--- src/rtl/rom3to8_pkg.sv ---
`default_nettype none
// ============================================================================
//  Module      : rom3to8_pkg
//  Description : Shared constants, word type and content tables for the
//                8 x 8-bit synchronous lookup ROM.
//  Revision    : 1.0 - initial release
// ============================================================================
package rom3to8_pkg;

    localparam int ADDR_W = 3;
    localparam int DATA_W = 8;
    localparam int DEPTH  = 2 ** ADDR_W;

    typedef logic [DATA_W-1:0] rom_word_t;

    // Content selectors for INIT_MODE
    localparam int C_MODE_ONEHOT = 0;
    localparam int C_MODE_THERMO = 1;

    // Entry i = 1 << i
    localparam rom_word_t ONEHOT_TABLE [0:DEPTH-1] = '{
        8'h01, 8'h02, 8'h04, 8'h08, 8'h10, 8'h20, 8'h40, 8'h80
    };

    // Entry i = (2 << i) - 1
    localparam rom_word_t THERMO_TABLE [0:DEPTH-1] = '{
        8'h01, 8'h03, 8'h07, 8'h0F, 8'h1F, 8'h3F, 8'h7F, 8'hFF
    };

    // Full-case lookup; out-of-range or unknown addresses read as zero.
    function automatic rom_word_t rom_lookup(input logic mode, input logic [ADDR_W-1:0] addr);
        rom_word_t w_word;
        w_word = 8'h00;
        case (addr)
            3'd0:    w_word = mode ? THERMO_TABLE[0] : ONEHOT_TABLE[0];
            3'd1:    w_word = mode ? THERMO_TABLE[1] : ONEHOT_TABLE[1];
            3'd2:    w_word = mode ? THERMO_TABLE[2] : ONEHOT_TABLE[2];
            3'd3:    w_word = mode ? THERMO_TABLE[3] : ONEHOT_TABLE[3];
            3'd4:    w_word = mode ? THERMO_TABLE[4] : ONEHOT_TABLE[4];
            3'd5:    w_word = mode ? THERMO_TABLE[5] : ONEHOT_TABLE[5];
            3'd6:    w_word = mode ? THERMO_TABLE[6] : ONEHOT_TABLE[6];
            3'd7:    w_word = mode ? THERMO_TABLE[7] : ONEHOT_TABLE[7];
            default: w_word = 8'h00;
        endcase
        return w_word;
    endfunction

endpackage
`default_nettype wire

--- src/rtl/rom3to8_table.sv ---
`default_nettype none
// ============================================================================
//  Module      : rom3to8_table
//  Description : Purely combinational address -> word lookup. The content
//                set (one-hot or thermometer) is fixed by INIT_MODE.
//  Revision    : 1.0 - initial release
// ============================================================================
module rom3to8_table
    import rom3to8_pkg::*;
#(
    parameter int INIT_MODE = 0
) (
    input  logic [ADDR_W-1:0] i_address,
    output rom_word_t         o_word
);

    // Any INIT_MODE other than 1 falls back to the one-hot table.
    localparam logic C_MODE = (INIT_MODE == C_MODE_THERMO) ? 1'b1 : 1'b0;

    // Constant-mode table read; the mode term folds away at elaboration.
    always_comb begin
        o_word = rom_lookup(C_MODE, i_address);
    end

endmodule
`default_nettype wire

--- src/rtl/rom3to8_sync.sv ---
`default_nettype none
// ============================================================================
//  Module      : rom3to8_sync
//  Description : Synchronous 8 x 8-bit lookup ROM with chip select. Output
//                word, valid flag and even-parity bit are registered with a
//                single cycle of latency.
//  Revision    : 1.0 - initial release
// ============================================================================
module rom3to8_sync
    import rom3to8_pkg::*;
#(
    parameter int DATA_W    = 8,
    parameter int ADDR_W    = 3,
    parameter int INIT_MODE = 0
) (
    input  logic              clk,
    input  logic              rst_n,
    input  logic [ADDR_W-1:0] address,
    input  logic              sel,
    output logic [DATA_W-1:0] data,
    output logic              data_valid,
    output logic              parity
);

    rom_word_t         w_table_word;
    logic [DATA_W-1:0] w_data_d;
    logic              w_valid_d;
    logic              w_parity_d;
    logic [DATA_W-1:0] r_data_q;
    logic              r_valid_q;
    logic              r_parity_q;

    rom3to8_table #(
        .INIT_MODE (INIT_MODE)
    ) u_table (
        .i_address (address),
        .o_word    (w_table_word)
    );

    // Select gating: a deselected read forces zero so address X/Z never reaches data.
    always_comb begin
        w_data_d   = '0;
        w_valid_d  = 1'b0;
        if (sel) begin
            w_data_d  = w_table_word;
            w_valid_d = 1'b1;
        end
        w_parity_d = ^w_data_d;
    end

    // Output register stage with asynchronous clear.
    always_ff @(posedge clk or negedge rst_n) begin
        if (!rst_n) begin
            r_data_q   <= '0;
            r_valid_q  <= 1'b0;
            r_parity_q <= 1'b0;
        end else begin
            r_data_q   <= w_data_d;
            r_valid_q  <= w_valid_d;
            r_parity_q <= w_parity_d;
        end
    end

    assign data       = r_data_q;
    assign data_valid = r_valid_q;
    assign parity     = r_parity_q;

endmodule
`default_nettype wire

--- config.mk ---
export PLATFORM = asap7
export DESIGN_NAME = rom3to8_sync
export DESIGN_NICKNAME = d
export VERILOG_FILES = /design/src/rtl/rom3to8_pkg.sv /design/src/rtl/rom3to8_table.sv /design/src/rtl/rom3to8_sync.sv
export SDC_FILE = /design/constraint.sdc
export NUM_CORES = 1
export LEC_CHECK = 0
export ABC_AREA = 1
export BUFFER_PORTS_ARGS = -buffer_cell BUFx4_ASAP7_75t_R
export CELL_PAD_IN_SITES_DETAIL_PLACEMENT = 1
export CELL_PAD_IN_SITES_GLOBAL_PLACEMENT = 2
export CORE_MARGIN = 2
export CORE_UTILIZATION = 40
export CORNER = WC
export CTS_CLUSTER_DIAMETER = 40
export DETAILED_ROUTE_END_ITERATION = 10
export GPL_TIMING_DRIVEN = 0
export PLACE_DENSITY = 0.95
export SLEW_MARGIN = 5
export SYNTH_ARGS = -nofsm -noshare
export SYNTH_HDL_FRONTEND = slang
export SYNTH_HIERARCHICAL = 1
export SYNTH_MINIMUM_KEEP_SIZE = 0
export SYNTH_SLANG_ARGS = --single-unit
--- constraint.sdc ---
# times in ps, capacitances in fF
create_clock -name clk -period 737 [get_ports clk]
set_input_delay 147.4 -clock clk [delete_from_list [all_inputs] [get_ports clk]]
set_output_delay 147.4 -clock clk [all_outputs]
set_load 3 [all_outputs]
==> results.md, run 1 <==
* Status: finished, final reports clean
* Cell count after synthesis at 66
* Post-CTS sizing at 0
* Post-CTS setup buffers at 0
* Period utilization at 47.19%
* CP required at 590 ps
* Slowest CP cell: DFFASRHQNx1
* Drt initial violations at 20
* M2 GRT Util at 4.280%
* Clock Tree Buf Depth at 2
* DR pass1 iterations at 2
* Initial Util at 43.38%
* M4 Usage GRT at 0.6610%
* Final wirelength at 126 µm
* Die outline area at 84.13 µm²
* Count leader, synth: INVx1
* Flops & latches, synth at 10
* Ant. Diodes at 0
* WP buf/inv at 2
* Crit path max-delay family: flip-flops
* Fmax at 2875 MHz
* WS Path Type: reg2out
* Number of fill cells at 168
* H-Tree Depth at 1
* Hold Buf Count CTS at 0
* Largest net degree at the start of global routing at 11
* Clock Sinks at 10
* Crit. Startpoint: data[1]
* Dpl cells at 123
* Asr flop ratio synth at 100.0%
* Site Rows at 18
* Worst-path clk slew at 25 ps
* Post-synthesis sequential area ratio at 35.42%
* Worst vdd ir at 0.8510 mV
* Via count at 491
* Main synth FF type: DFFASRHQNx1
* Count of final setup violators at 0
* Die W at 9.172 µm
* M3 Use GR at 3.483%
* RSZ-0062 raised after global routing: no
* Area Growth Syn to Fin at 26.97%
* Final Slew Violations at 0
* Synth top area cells: DFFASRHQNx1 35%, NOR3x2 16%, BUFx12f 9.8%, INVx1 7.8%, AND2x2 4.9%
* Grt peak-use layer: M2
* FF/Latch Area at 3.791 µm²
* Top cell type's share of synthesized area at 35.42%
* Vias in the first global route at 491
* Max cap viols at 0
* Post-route cell area at 13.59 µm²
* Buffers added on ports at 12
* Slew @ Worst Pin at 58.26 ps
* Global-route wire length before repair at 216 µm
* Post-Syn Area at 10.70 µm²
* Multi-input gate area at 4.651 µm²
* NumNets Final at 98
* Setup crit end kind: output port
* Maximum fanout along the worst path at 1
* Synth unique cells at 16
* Post-route ant nets at 0
* Setup TNS at 0 ps
* Post-synth top cells: 19 x INVx1, 10 x DFFASRHQNx1, 6 x AND2x2, 6 x NOR3x2
* Remaining Overflow, GRT at 0
* HPWL after detailed placement at 123.6 µm
* DRC at 0
* Gp weighted congestion at 0.4626
* Vias/cell at 3.897
* Crit path DAT at 200 ps
* Hold Crit Class: in2async
* Final Non-Filler Cells at 126
* Worst path max stage delay at 87 ps
* Power per cell area at 1763 nW/µm²
* Critical-path cell list: INVx1 > BUFx4
* Gr usage total at 2.052%
* Core Footprint at 24.67 µm²
* Placed Area at 13.37 µm²
* Min cycle time layout at 347.8 ps
* Synth area leader: DFFASRHQNx1
* Share of cells above drive strength 1 at 41.11%
* I/O pin total at 16
* Syn_area_per_cell at 0.1622 µm²
* Startpoint Class: flop
* Yosys warnings at 33
* Vert. Die Dim at 9.172 µm
* Final number of hold-violating endpoints at 0
* Num CTS Buffers at 3
* Leak at 152.9 nW
* Root Buffer: BUFx2
* Rel. slew slack at 81.79%
* Drt wl/cell at 1.000 µm
* CTS tree: built
* Tot Pwr at 23.96 µW
## logic make-up (layout without fill, tap and decap cells)
group                     count (synthesis)  after routing  synth area share (%)
xor gates and xnor gates                  4              4                 6.403
AOI/OAI and AO/OA                         3              3                 3.270
other                                     1             10                0.4087
and+or+nand+nor                          22             22                 33.79
buffers and inverters                    26             41                 20.71
DFF                                      10             10                 35.42
## metrics by stage
stage	hold WS (ps)	setup slack (ps)	utilization, %
floorplan	119.2	349.6	-
global placement	153.5	342.2	54.20
detailed placement	153.5	337.1	54.20
CTS	90.84	384.8	55.08
global route	86.67	376.9	55.08
finish	91.86	389.2	55.08
## cells in the final DEF (no fill, tap or decap), drive strengths merged, types with 3 or more instances in the layout
cell,synthesis,layout
INV,22,22
BUF,4,19
DFFASRHQN,10,10
TIEHI,1,10
NOR3,7,7
AND2,6,6
NAND2,5,5
XOR2,3,3
NAND3,3,3
AOI21,3,3
## area by class of cell
class,count,area share [%]
multi-input cells,29,34.23
tie cells,10,3.219
clock buffers,3,1.609
repair buffers,12,9.013
flip-flops and latches,10,27.90
well taps,36,7.725
inverters,22,8.584
plain buffers,4,7.725
## power breakdown
group | total (mW) | internal (mW) | switching (mW)
registers | 0.00881 | 0.00864 | 0.000148
logic | 0.00839 | 0.00375 | 0.00451
clock network | 0.00675 | 0.00324 | 0.00351
## path summary, 6_finish.rpt
path	endpoint	slack, ps	depth (start not counted)
setup / recovery	data[1]	389	2
hold / removal	data[7]	92	1
max in group asynchronous	parity	630	1
min in group clk	data_valid	110	1
## per-layer routing
metal | routed length (µm) | vias to the layer above | part of all wire, %
M5 | 5 | 0 | 4.0
M1 | - | 213 | -
M2 | 51 | 252 | 40
M4 | 9 | 5 | 7.1
M6 | 0 | 0 | 0
M7 | 0 | - | 0
M3 | 59 | 21 | 47
## sequential cells by signal (all words and copies together) (netlist names)
name and flops:
data 8, data_valid 1, parity 1
No activity file was read; power rests on OpenSTA's default activity.
==> inputs of run 2 (changes only) <==
--- a/config.mk
+++ b/config.mk
@@ -10,12 +10,12 @@
 export CELL_PAD_IN_SITES_DETAIL_PLACEMENT = 1
 export CELL_PAD_IN_SITES_GLOBAL_PLACEMENT = 2
 export CORE_MARGIN = 2
-export CORE_UTILIZATION = 40
+export CORE_UTILIZATION = 33
 export CORNER = WC
 export CTS_CLUSTER_DIAMETER = 40
 export DETAILED_ROUTE_END_ITERATION = 10
 export GPL_TIMING_DRIVEN = 0
-export PLACE_DENSITY = 0.95
+export PLACE_DENSITY = 0.87
 export SLEW_MARGIN = 5
 export SYNTH_ARGS = -nofsm -noshare
 export SYNTH_HDL_FRONTEND = slang
==> constraint.sdc (replaced) <==
# times in ps, capacitances in fF
create_clock -name clk -period 310 [get_ports clk]
set_input_delay 62 -clock clk [delete_from_list [all_inputs] [get_ports clk]]
set_output_delay 62 -clock clk [all_outputs]
set_load 3 [all_outputs]
==> run 2 against run 1 <==
Flip-flop and latch count is the same. Cell count increased by 4.0%. Core utilization decreased by 9.3 points. Critical path depth unchanged. Sequential power increased by 140%. Global-route usage up 0.065 points. Clock power grew to 3.7 times the previous value. Routed wire length grew 8.7%. Worst hold slack got worse by 87 ps. Die area rose by 12%. Critical path type unchanged. Critical endpoint is now data[0]. Largest power group is now the clock network.
==> results.md, run 2 (synthesized netlist as in run 1, its figures left out) <==
* Status: finished, final reports clean
* Startpoint Class: flop
* Power per cell area at 4758 nW/µm² (+170%)
* H-Tree Depth at 1 (unchanged)
* CP required at 248 ps (-342 ps)
* Clock Power Share at 38.4% (+10 points)
* Max reg flops at 8 (unchanged)
* Root Buffer: BUFx2
* DR pass1 iterations at 2 (unchanged)
* Global-route wire length before repair at 255 µm (+18%)
* Final Slew Violations at 0 (unchanged)
* Min cycle time layout at 264.9 ps
* Initial Util at 35.29% (-8.1 points)
* Slowest CP cell: DFFASRHQNx1
* Final Non-Filler Cells at 131 (+4.0%)
* Worst-path clk slew at 27 ps (+2 ps)
* Slew @ Worst Pin at 58.52 ps (+0.2619 ps)
* DR WL M4 at 12 µm (+33%)
* I/O pin total at 16 (unchanged)
* Largest net degree at the start of global routing at 11 (unchanged)
* Post-route ant nets at 0 (unchanged)
* Core Footprint at 30.33 µm² (+23%)
* Crit path DAT at 203 ps (+2 ps)
* Hold Crit Class: in2async
* Worst path max stage delay at 88 ps (about the same)
* Post-CTS setup buffers at 0 (unchanged)
* Leak at 156.2 nW (+2.2%)
* WL M2 at 60 µm (+18%)
* Drt wl/cell at 1.046 µm (+4.6%)
* Buffers added on ports at 12 (unchanged)
* Num CTS Buffers at 3 (unchanged)
* Commonest non-fill, non-tap cell in the layout: INVx1
* DRC at 0 (unchanged)
* Period utilization at 85.45%
* Vias/cell at 3.557 (-8.7%)
* Final number of hold-violating endpoints at 0 (unchanged)
* Fin worst setup slack at 45.10 ps (-344.1 ps)
* Internal Power at 45.57 µW (+190%)
* M3 wire len at 62 µm (+5.1%)
* Ant. Diodes at 0 (unchanged)
* Hold Buf Count CTS at 0 (unchanged)
* Via count at 466 (-5.1%)
* Share of cells above drive strength 1 at 41.76% (+0.65 points)
* Final wirelength at 137 µm (+8.7%)
* Clock Sinks at 10 (unchanged)
* Vert. Die Dim at 9.694 µm (+5.7%)
* Sw power at 20.32 µW (+150%)
* Pre-CTS setup slack at -2.722 ps (-339.9 ps)
* HPWL after detailed placement at 135.2 µm (+9.4%)
* Post-CTS sizing at 0 (unchanged)
* WP buf/inv at 2 (unchanged)
* Gp weighted congestion at 0.4614 (-0.26%)
* Remaining Overflow, GRT at 0 (unchanged)
* Sequential power share at 31.6% (-5.2 points)
* NumNets Final at 98 (unchanged)
* Rel. slew slack at 81.71% (-0.082 points)
* Crit path max-delay family: flip-flops
* Count of final setup violators at 0 (unchanged)
* Crit. Startpoint: data[0]
* Die W at 9.694 µm (+5.7%)
* Combinational group share of total power at 30.0% (-5.0 points)
* Clock Tree Buf Depth at 2 (unchanged)
* Fmax at 3775 MHz
* Area Growth Syn to Fin at 29.70%
* WS Path Type: reg2out
* Hold_ws at 4.651 ps (-87.21 ps)
* Highest metal used: M5
* Die outline area at 93.97 µm² (+12%)
* Vias in the first global route at 562 (+14%)
* Dpl cells at 127 (+3.3%)
* Max cap viols at 0 (unchanged)
* Highest-count cells in the layout ignoring fill and taps: 19 x INVx1, 12 x BUFx4, 10 x DFFASRHQNx1, 10 x TIEHIx1
* Maximum fanout along the worst path at 1 (unchanged)
* Worst vdd ir at 3.034 mV (+260%)
* Site Rows at 20 (+2)
* Number of fill cells at 193 (+15%)
* Setup crit end kind: output port
* Gr usage total at 2.118% (+0.065 points)
* CTS tree: built
* Switching part of the total at 30.77% (-3.3 points)
* Drt initial violations at 6 (-70%)
* Critical-path cell list: INVx1 > BUFx4
* RSZ-0062 raised after global routing: no
## run 2: layer usage
layer	GRT usage, %	up-vias
M7	0	-
M6	0	0
M5	0.8846	0
M4	1.415	3
M3	3.747	18
M2	4.400	231
M1	-	214
## run 2: power by group through the flow
stage                     clock (mW)  combinational (mW)  sequential, mW
after floorplan                    0              0.0156          0.0213
after global placement             0              0.0199          0.0213
after detailed placement           0              0.0201          0.0214
after CTS                     0.0256              0.0201          0.0209
after global routing          0.0261              0.0209          0.0210
final                         0.0253              0.0198          0.0209
## run 2: area by class of cell
cell class	count	area, µm²	share of cell area (%)
flip-flops and latches	10	3.791	27.31
inverters	22	1.166	8.403
repair buffers	12	1.225	8.824
clock buffers	4	0.3937	2.836
tie cells	10	0.4374	3.151
well taps	40	1.166	8.403
multi-input cells	29	4.651	33.51
plain buffers	4	1.050	7.563
## run 2: metrics by stage
step / total power, mW / cell area [µm²] / TNS (ps) / utilization (%)
finish: 0.06604 / 13.88 / 0 / 45.77
global route: 0.06795 / 13.88 / 0 / 45.77
CTS: 0.06664 / 13.88 / 0 / 45.77
detailed placement: 0.04151 / 13.49 / -2.722 / 44.47
global placement: 0.04125 / 13.49 / 0 / 44.47
floorplan: 0.03697 / 11.10 / 0 / -
## run 2: how the worst max path moves through the flow
| stage | to | slack, ps | cells after the start |
|---|---|---|---|
| floorplan | parity | 8 | 7 |
| global placement | parity | 0.4 | 7 |
| detailed placement | parity | -3 | 7 |
| CTS | data[0] | 41 | 2 |
| global route | data[0] | 36 | 2 |
| finish | data[0] | 45 | 2 |
==> inputs of run 3 (changes only) <==
--- a/config.mk
+++ b/config.mk
@@ -9,14 +9,15 @@
 export BUFFER_PORTS_ARGS = -buffer_cell BUFx4_ASAP7_75t_R
 export CELL_PAD_IN_SITES_DETAIL_PLACEMENT = 1
 export CELL_PAD_IN_SITES_GLOBAL_PLACEMENT = 2
+export CORE_ASPECT_RATIO = 1.2
 export CORE_MARGIN = 2
 export CORE_UTILIZATION = 33
 export CORNER = WC
+export CTS_BUF_LIST = BUFx16f_ASAP7_75t_R
 export CTS_CLUSTER_DIAMETER = 40
 export DETAILED_ROUTE_END_ITERATION = 10
 export GPL_TIMING_DRIVEN = 0
 export PLACE_DENSITY = 0.87
-export SLEW_MARGIN = 5
 export SYNTH_ARGS = -nofsm -noshare
 export SYNTH_HDL_FRONTEND = slang
 export SYNTH_HIERARCHICAL = 1
==> run 3 against run 2 <==
Worst setup slack gained 4.9 ps. Combinational power barely moved. Non-clock buffer count is the same. Final area grew 5.4%. Core utilization is 2.2 points higher. Via count up 11%. First-iteration DRC count decreased by 100%. Cell count increased by 3.1%. Worst hold slack better by 14 ps. Clock-buffer cell count decreased by 1. Fmax rose by 1.9%. Critical path depth increased by 5. Critical path type is now in2reg. Largest cell class unchanged. Highest routed layer unchanged.
==> results.md, run 3 (synthesized netlist as in run 1, its figures left out) <==
* Status: finished, final reports clean
* Leak at 172.0 nW (+10%)
* Vias/cell at 3.822 (+7.4%)
* Max cap viols at 0 (unchanged)
* Worst vdd ir at 5.958 mV (+96%)
* Final number of hold-violating endpoints at 0 (unchanged)
* Highest-count cells in the layout ignoring fill and taps: 19 x INVx1, 12 x BUFx4, 10 x DFFASRHQNx1, 10 x TIEHIx1
* WS Path Type: in2reg
* Remaining Overflow, GRT at 0 (unchanged)
* Area Growth Syn to Fin at 36.64%
* Vias in the first global route at 535 (-4.8%)
* HPWL after detailed placement at 132.6 µm (-1.9%)
* Placed Area at 13.60 µm² (+0.86%)
* Pre-CTS setup slack at -1.546 ps (+1.177 ps)
* Final Slew Violations at 0 (unchanged)
* Rel. slew slack at 81.02% (-0.69 points)
* Slew @ Worst Pin at 60.74 ps (+2.222 ps)
* Period utilization at 83.86% (-1.6 points)
* CTS tree: built
* Gr usage total at 2.169% (+0.052 points)
* Via count at 516 (+11%)
* Setup crit end kind: flop
* H-Tree Depth at 1 (unchanged)
* Largest net degree at the start of global routing at 11 (unchanged)
* DRC at 0 (unchanged)
* Num CTS Buffers at 3 (unchanged)
* Drt wl/cell at 1.015 µm (-3.0%)
* Crit path DAT at 273 ps (+70 ps)
* Buffers added on ports at 12 (unchanged)
* Post-CTS sizing at 0 (unchanged)
* Post-route cell area at 14.62 µm² (+5.4%)
* Gp weighted congestion at 0.4614 (unchanged)
* Hold Crit Class: in2async
* NumNets Final at 98 (unchanged)
* Fin worst setup slack at 50.04 ps (+4.940 ps)
* Power per cell area at 7353 nW/µm² (+55%)
* Startpoint Class: input port
* Min cycle time layout at 260.0 ps (-4.940 ps)
* Root Buffer: BUFx16f
* Clock Tree Buf Depth at 2 (unchanged)
* Commonest non-fill, non-tap cell in the layout: INVx1
* Hold Buf Count CTS at 0 (unchanged)
* Global-route wire length before repair at 250 µm (-2.0%)
* Max reg flops at 8 (unchanged)
* Vert. Die Dim at 10.24 µm (+5.6%)
* Ant. Diodes at 0 (unchanged)
* Worst-path clk slew at 11 ps (-16 ps)
* I/O pin total at 16 (unchanged)
* Post-route ant nets at 0 (unchanged)
* Fmax at 3847 MHz (+1.9%)
* Site Rows at 22 (+10%)
* Share of cells above drive strength 1 at 41.76% (unchanged)
* Drt initial violations at 0 (-6)
* Post-CTS setup buffers at 0 (unchanged)
* Initial Util at 35.12% (-0.17 points)
* Maximum fanout along the worst path at 6 (+5)
* Die W at 9.198 µm (-5.1%)
* DR pass1 iterations at 1 (-1)
* Core Footprint at 30.47 µm² (+0.48%)
* Final wirelength at 137 µm (unchanged)
* Count of final setup violators at 0 (unchanged)
* Hold_ws at 18.39 ps (+13.74 ps)
* Clock Sinks at 10 (unchanged)
* Die outline area at 94.17 µm² (+0.21%)
* RSZ-0062 raised after global routing: no
* CP required at 323 ps (+75 ps)
## run 3: changes by cell type in the layout (fill, tap and decap cells not counted)
cell,previous run,this run
INVx2,0,1
BUFx2,3,0
BUFx16f,0,3
BUFx8,1,0
## run 3: critical path, stage by stage
cell and delay (ps):
BUFx12f 26, INVx5 19, NOR3x2 21, NAND2x1 28
XOR2x1 42, XOR2x1 40, XOR2x1 34
## run 3: area by class of cell
class | count | area, µm²
buffer | 4 | 1.050
tie | 10 | 0.4374
fill | 198 | 15.85
clock inverter | 1 | 0.05832
inverter | 22 | 1.166
multi-input combinational | 29 | 4.651
sequential | 10 | 3.791
timing repair buffer | 12 | 1.225
clock buffer | 3 | 0.9623
tap | 44 | 1.283
## run 3: worst paths after layout
kind,cells after the start,to,start
worst max-delay path,7,parity,address[2]
worst min-delay path,1,data[1],rst_n
max in group asynchronous,1,data[4],rst_n
min in group clk,1,data_valid,sel
## run 3: report_power, final
group | switching [mW] | internal (mW)
Sequential | 0.000351 | 0.0207
Combinational | 0.0108 | 0.00893
Clock | 0.0139 | 0.0527
Total | 0.0250 | 0.0824
## run 3: layer usage
layer	global-route usage [%]	up-vias	routed length (µm)
M7	0	-	0
M6	0	0	0
M5	1.204	0	5
M4	1.645	7	19
M3	3.984	23	63
M2	3.890	273	48
M1	-	213	-
## run 3: through the flow
stage | setup TNS [ps] | total power [mW] | util [%] | std cells
3_3_place_gp | 0 | 0.04121 | 44.64 | 131
2_1_floorplan | 0 | 0.03697 | - | 75
3_5_place_dp | -1.546 | 0.04149 | 44.64 | 131
6_report | 0 | 0.1075 | 47.99 | 135
5_1_grt | 0 | 0.1110 | 47.99 | 135
4_1_cts | 0 | 0.1087 | 47.99 | 135
